## src/rtl/pwm_deadtime.sv

```systemverilog
`default_nettype none
// ============================================================================
// Module      : pwm_deadtime
// Description : Splits one PWM stream into a complementary high/low-side pair
//               with DEAD_CYCLES of both-off time before either drive turns on.
//               Optional latched fault shutdown via PWM_DEADTIME_FAULT_EN.
// Revision    : 1.0  initial release
// ============================================================================
module pwm_deadtime #(
    parameter int DEAD_CYCLES = 2,
    parameter int CNT_W       = 4
) (
    input  logic clk,
    input  logic reset,
    input  logic pwm_in,
    input  logic fault_in,
    output logic hs_out,
    output logic ls_out,
    output logic dt_active,
    output logic swallowed,
    output logic fault_out
);

    generate
        if (DEAD_CYCLES < 1 || DEAD_CYCLES >= (1 << CNT_W)) begin : g_bad_param
            $error("pwm_deadtime: DEAD_CYCLES must be in 1..2**CNT_W-1");
        end
    endgenerate

    localparam logic [2:0] c_idle  = 3'd0;
    localparam logic [2:0] c_dt_h  = 3'd1;
    localparam logic [2:0] c_high  = 3'd2;
    localparam logic [2:0] c_dt_l  = 3'd3;
    localparam logic [2:0] c_low   = 3'd4;
    localparam logic [2:0] c_fault = 3'd5;

    localparam logic [CNT_W-1:0] c_cnt_last = CNT_W'(DEAD_CYCLES - 1);

    logic [2:0]       r_state;
    logic [CNT_W-1:0] r_cnt;
    logic             r_hs;
    logic             r_ls;
    logic             r_dt;
    logic             r_swallowed;

`ifdef PWM_DEADTIME_FAULT_EN
    logic r_fault;
`else
    logic w_fault_unused;
    assign w_fault_unused = fault_in;
`endif

    always_ff @(posedge clk) begin
        if (reset) begin
            r_state     <= c_idle;
            r_cnt       <= '0;
            r_hs        <= 1'b0;
            r_ls        <= 1'b0;
            r_dt        <= 1'b0;
            r_swallowed <= 1'b0;
`ifdef PWM_DEADTIME_FAULT_EN
            r_fault     <= 1'b0;
`endif
        end else begin
            r_swallowed <= 1'b0;
`ifdef PWM_DEADTIME_FAULT_EN
            // Fault outranks every pwm_in transition and only reset clears it.
            if (fault_in || r_state == c_fault) begin
                r_state <= c_fault;
                r_hs    <= 1'b0;
                r_ls    <= 1'b0;
                r_dt    <= 1'b0;
                r_fault <= 1'b1;
            end else
`endif
            begin
                case (r_state)
                    c_idle: begin
                        r_cnt   <= '0;
                        r_dt    <= 1'b1;
                        r_state <= pwm_in ? c_dt_h : c_dt_l;
                    end
                    c_dt_h: begin
                        if (!pwm_in) begin
                            // Pulse too short: restart the opposite dead time from zero.
                            r_state     <= c_dt_l;
                            r_cnt       <= '0;
                            r_swallowed <= 1'b1;
                        end else if (r_cnt == c_cnt_last) begin
                            r_state <= c_high;
                            r_hs    <= 1'b1;
                            r_dt    <= 1'b0;
                        end else begin
                            r_cnt <= r_cnt + 1'b1;
                        end
                    end
                    c_high: begin
                        if (!pwm_in) begin
                            r_state <= c_dt_l;
                            r_cnt   <= '0;
                            r_hs    <= 1'b0;
                            r_dt    <= 1'b1;
                        end
                    end
                    c_dt_l: begin
                        if (pwm_in) begin
                            r_state     <= c_dt_h;
                            r_cnt       <= '0;
                            r_swallowed <= 1'b1;
                        end else if (r_cnt == c_cnt_last) begin
                            r_state <= c_low;
                            r_ls    <= 1'b1;
                            r_dt    <= 1'b0;
                        end else begin
                            r_cnt <= r_cnt + 1'b1;
                        end
                    end
                    c_low: begin
                        if (pwm_in) begin
                            r_state <= c_dt_h;
                            r_cnt   <= '0;
                            r_ls    <= 1'b0;
                            r_dt    <= 1'b1;
                        end
                    end
                    default: begin
                        r_state <= c_idle;
                        r_cnt   <= '0;
                        r_hs    <= 1'b0;
                        r_ls    <= 1'b0;
                        r_dt    <= 1'b0;
                    end
                endcase
            end
        end
    end

    assign hs_out    = r_hs;
    assign ls_out    = r_ls;
    assign dt_active = r_dt;
    assign swallowed = r_swallowed;
`ifdef PWM_DEADTIME_FAULT_EN
    assign fault_out = r_fault;
`else
    assign fault_out = 1'b0;
`endif

endmodule
`default_nettype wire
```

## config.mk

```make
export PLATFORM = asap7
export DESIGN_NAME = pwm_deadtime
export DESIGN_NICKNAME = d
export VERILOG_FILES = /design/src/rtl/pwm_deadtime.sv
export SDC_FILE = /design/constraint.sdc
export NUM_CORES = 1
export LEC_CHECK = 0
export CAP_MARGIN = 30
export CORE_MARGIN = 0.5
export CORE_UTILIZATION = 38
export CORNER = TC
export DETAILED_ROUTE_END_ITERATION = 10
export DONT_BUFFER_PORTS = 1
export HOLD_SLACK_MARGIN = 15.0
export SLEW_MARGIN = 25
export SYNTH_ARGS = -nofsm -noshare
export SYNTH_HDL_FRONTEND = slang
export SYNTH_SLANG_ARGS = --single-unit
```

## constraint.sdc

```tcl
# times in ps, capacitances in fF
create_clock -name clk -period 260 [get_ports clk]
set_input_delay 26 -clock clk [delete_from_list [all_inputs] [get_ports clk]]
set_output_delay 26 -clock clk [all_outputs]
set_load 1 [all_outputs]
```

# Yosys cells after proc, flatten, opt, wreduce, memory -nomap -nowiden

Cells that the tools add are included.

Output and inout port bits: 5
Logic and storage cells: 60
Bits in registers: 11
Bits of input ports: 4

Reductions and logical operators: 8
Bitwise logic cells: 2
Eq/ne operators: 13
Add/subtract/negate cells: 1
Muxes and demuxes: 30

Operators by type and width:

| kind                | number |
|---|---|
| $mux 4              | 5 |
| $mux 3              | 6 |
| $pmux 4 s4          | 1 |
| $reduce_and 4->1    | 4 |
| $pmux 3 s5          | 1 |
| $mux 1              | 12 |
| $ne 2x2->1 const B  | 6 |
| $eq 3x2->1 const B  | 2 |
| $ne 3x3->1 const B  | 2 |
| $pmux 1 s3          | 2 |
| $reduce_or 3->1     | 2 |
| $pmux 1 s5          | 1 |
| $add 4x1->4 const B | 1 |
| $eq 4x1->1 const B  | 1 |
| $eq 3x1->1 const B  | 1 |
| $eq 3x3->1 const B  | 1 |
| $logic_not 3->1     | 1 |
| $mux 2              | 1 |
| $not 1->1           | 2 |
| $pmux 1 s2          | 1 |
| $reduce_and 2->1    | 1 |

# Longest topological paths before layout

Word-level depth: 4
Mapped depth: 5
Depth with buffers taken out: 4

# Worst setup path after synthesis

OpenSTA, ideal clock, no wires.

Path type: reg-to-reg
Start: register r_state[1]
End: register r_cnt[2]
Period minus slack after synthesis: 223.1 ps
Path buffers: 1
Required time: 240.2 ps
Setup slack: 36.9 ps
Data arrival time: 203.4 ps
Cell stages (with the launch flop): 6
Library setup time: 19.8 ps
Cells stage by stage: DFFHQNx1 > BUFx6f > XOR2x2 > OR4x1 > AOI21x1 > OA31x2

Cells in the longest elaborated chain, start to end: 3
Elaborated cells between the ends (all ways): 8
Classes of those cells: 6 x eq/ne; 1 x mux; 1 x reduce/logical

RTL lines:

| element                                  | line | text |
|---|---|---|
| start, declared                          | 39   | `logic [2:0] r_state;` |
| start signal, assigned                   | 55   | `r_state <= c_idle;` |
| start signal, assigned                   | 81   | `r_state <= pwm_in ? c_dt_h : c_dt_l;` |
| start signal, assigned                   | 86   | `r_state <= c_dt_l;` |
| $eq 3x2->1 or $eq 3x3->1 (tied branches) | 77   | `case (r_state)` |
| $ne 2x2->1 (no source line)              | --   |  |
| $reduce_and 2->1 (no source line)        | --   |  |
| end signal, assigned                     | 94   | `r_cnt <= r_cnt + 1'b1;` |
| end signal, assigned                     | 115  | `r_cnt <= r_cnt + 1'b1;` |
| end, declared                            | 40   | `logic [CNT_W-1:0] r_cnt;` |

Parallel ways exist; a longest one is shown, timed or not.
A chain may end at the register's enable or synchronous reset.

# Worst setup path in the final report

Same ends and word-level chain as after synthesis.

==> summary.txt <==
Die
  – Rows: 19
  – Die Area: 40.45 um^2
  – Die span in y: 6.360 um
  – Core Area: 27.15 um^2
  – I/O pin cnt: 9
  – Starting Density: 0.4022
  – DIE WIDTH: 6.360 um

Placed design
  – Detailed placer's ending HPWL: 132.2 um
  – Port Buf Inserts: 0
  – Placed insts: 124
  – Routability cong.: 0.4732

Yosys
  – Synth Register Bits: 11
  – Post-synthesis instance total: 91
  – Top post-synthesis cells by count: 11 x DFFHQNx1, 10 x INVx1, 8 x OR3x1
  – Post-synth net total: 95
  – Largest family of logic cells by synthesized area: simple AND/OR/NAND/NOR gates
  – Adder-Cell Fraction of Synth Area: 0
  – Post-synthesis xor/xnor area fraction: 0.01469
  – Post-synth ARST share: 0
  – Register area share after synthesis: 0.2937
  – Area fraction of the dominant cell type after synthesis: 0.2937
  – Compound-cell area share of the yosys netlist: 0.2563
  – Post-synthesis simple-gate area fraction: 0.3097
  – Yosys cell types: 29
  – Synth area leaders: DFFHQNx1 29%, AOI21x1 6.4%, OR3x1 6.4%
  – Syn Std Cell Area: 10.92 um^2
  – Syn_area_per_cell: 0.1200 um^2
  – Top-count cell post-synth: DFFHQNx1
  – Cell taking the most area after synthesis: DFFHQNx1
  – Synth Flop Type: DFFHQNx1
  – Syn. warnings: 1

Min path
  – Worst Hold Class: in -> reg
  – WHS Endpoint: ls_out
  – Depth of the worst hold-timing path: 3
  – Min-Delay Startpoint: pwm_in

STA
  – Final setup viols: 0
  – Clk_skew: 2.664 ps
  – Total negative setup slack: 0 ps
  – WHS: 19.59 ps
  – Pins Over Slew Limit: 0
  – Final min period: 236.2 ps
  – Slew @ Worst Pin: 76.89 ps
  – Slew HR: 0.7597
  – Final Hold Fails: 0
  – Setup repair after global routing missed its margin: false
  – Fin crit share: 0.9083
  – Max frequency: 4234 MHz

Run
  – MaxCap Viol Count: 0

Drt
  – Final ANT Viol Nets: 0
  – # DRC: 0
  – Routed wire length: 191 um
  – Vias per cell: 6.173
  – DRT iter0 DRCs: 27
  – WL per Instance: 1.436 um
  – Vias: 821
  – First-pass iteration count of the detailed router: 2

Setup path
  – Critical path arrival: 266 ps
  – Reg2reg path depth: 4
  – Crit-path cells: XOR2x2, OR4x1, AOI21x1, OA31x2
  – Buf/Inv on CP: 0
  – Top delay family on crit path: flip-flops
  – FF-to-FF End: r_cnt[2]
  – Crit-path max FO: 7
  – Reg2Reg Setup Slack: 24 ps
  – Startpoint Class: flop
  – Data required time of the worst path: 290 ps
  – CP max stage delay: 80 ps
  – Worst Setup End Kind: flop
  – Slowest-stage cell, CP: DFFHQNx1
  – Reg2Reg Launch Point: r_state[1]
  – Kind of critical path: reg -> reg

Global route
  – GRT Overall Usage: 0.06184
  – First-pass GRT wire length: 315 um
  – Vias in the first global route: 704
  – GRT overflow: 0
  – Largest net degree at the start of global routing: 11

Power
  – P_leak: 9.668 nW
  – Total design power: 0.0001187 W
  – Pwr Density: 9728 nW/um^2
  – VDD IR max: 3.728 mV

Clock tree
  – Clock Tree Root: BUFx2
  – Post-CTS setup buffer count: 0
  – Clk sinks: 11
  – CTS buffer count: 3
  – CTS Buffer Depth: 2
  – CTS tree: done
  – Worst-Skew Late Latency: 41 ps
  – H-tree depth: 1
  – Clk slew on worst S/H paths: 23 ps

Cells and area
  – Layout Nets: 100
  – Fillers: 144
  – Number of inserted diodes: 0
  – Layout Utilization: 0.4495
  – Share of layout cells above drive strength 1: 0.2737
  – Fin cells: 133
  – Area growth syn-to-layout: 11.75%

Run status
  – Run status: finished clean
metal layers:
| layer | share of wire | vias up | global-route usage | routed length [um] |
|---|---|---|---|---|
| M7 | 0 | - | 0 | 0 |
| M6 | 0 | 0 | 0 | 0 |
| M5 | 0.021 | 0 | 0.01893 | 4 |
| M4 | 0.11 | 6 | 0.02965 | 21 |
| M3 | 0.47 | 53 | 0.1101 | 89 |
| M2 | 0.40 | 434 | 0.1467 | 76 |
| M1 | - | 328 | - | - |
cell families (layout without fill, tap and decap cells):
kind of cell,Yosys count,in the layout
simple gates,34,34
other cells,1,1
compound gates,24,24
flops,11,11
buf+inv,20,24
xor+xnor,1,1
per-stage QoR:
step,setup WS (ps),cell area (um^2)
final,23.83,12.20
after detailed placement,22.08,11.55
after floorplan,36.85,10.92
after CTS,22.69,12.20
after global placement,24.66,11.55
after global routing,18.70,12.20
timing repair:
item	4_1_cts	5_1_grt
gates resized for setup	0	0
hold buffers	5	0
endpoints found under the hold margin	8	0
setup endpoints to repair	0	0
cell usage in the layout, fill, tap and decap left out:
master    count
INVx2         1
OR3x2         1
NAND2x1       5
AO32x1        1
NAND2x2       1
INVx1        10
OA21x2        3
OAI22x1       1
TIELOx1       1
AND3x1        4
BUFx2         9
AND5x1        1
AOI21x1       6
OR2x2         2
AOI211x1      2
OR5x1         2
DFFHQNx1     11
AO21x1        7
OR3x1         8
OR4x1         5
AND2x2        1
AND4x1        2
OAI21x1       1
OA211x2       2
OA31x2        1
BUFx3         4
NOR3x1        2
XOR2x2        1
worst max path at each step:
stage | cells after the start | end | startpoint
floorplan | 5 | r_cnt[2] | r_state[1]
global placement | 4 | r_cnt[2] | r_state[1]
detailed placement | 4 | r_cnt[2] | r_state[1]
CTS | 4 | r_cnt[2] | r_state[1]
global route | 4 | r_cnt[2] | r_state[1]
finish | 4 | r_cnt[2] | r_state[1]
registers in the layout, summed over array words and instances (netlist names):
signal,cells
hs_out,1
r_cnt,4
swallowed,1
ls_out,1
dt_active,1
r_state,3
report_power, final:
| group | total, W | internal [W] | switching, W | leakage, nW |
|---|---|---|---|---|
| combinational | 0.0000262 | 0.0000119 | 0.0000143 | 6.94 |
| clock | 0.0000339 | 0.0000156 | 0.0000183 | 0.273 |
| sequential | 0.0000586 | 0.0000540 | 0.00000462 | 2.45 |
| total | 0.000119 | 0.0000815 | 0.0000372 | 9.67 |
worst min-delay path: stages:
cell and delay (ps):
OR3x1 12, OR4x1 20, AOI211x1 17
final cells by class:
class	count	area [um^2]	share of cell area
clock buffers	4	0.2916	0.02389
inverters	11	0.4957	0.04062
multi-input cells	59	6.342	0.5197
flip-flops and latches	11	3.208	0.2628
well taps	38	1.108	0.09080
tie cells	1	0.04374	0.003584
repair buffers	9	0.7144	0.05854
Power figures use the tool's default switching activity.
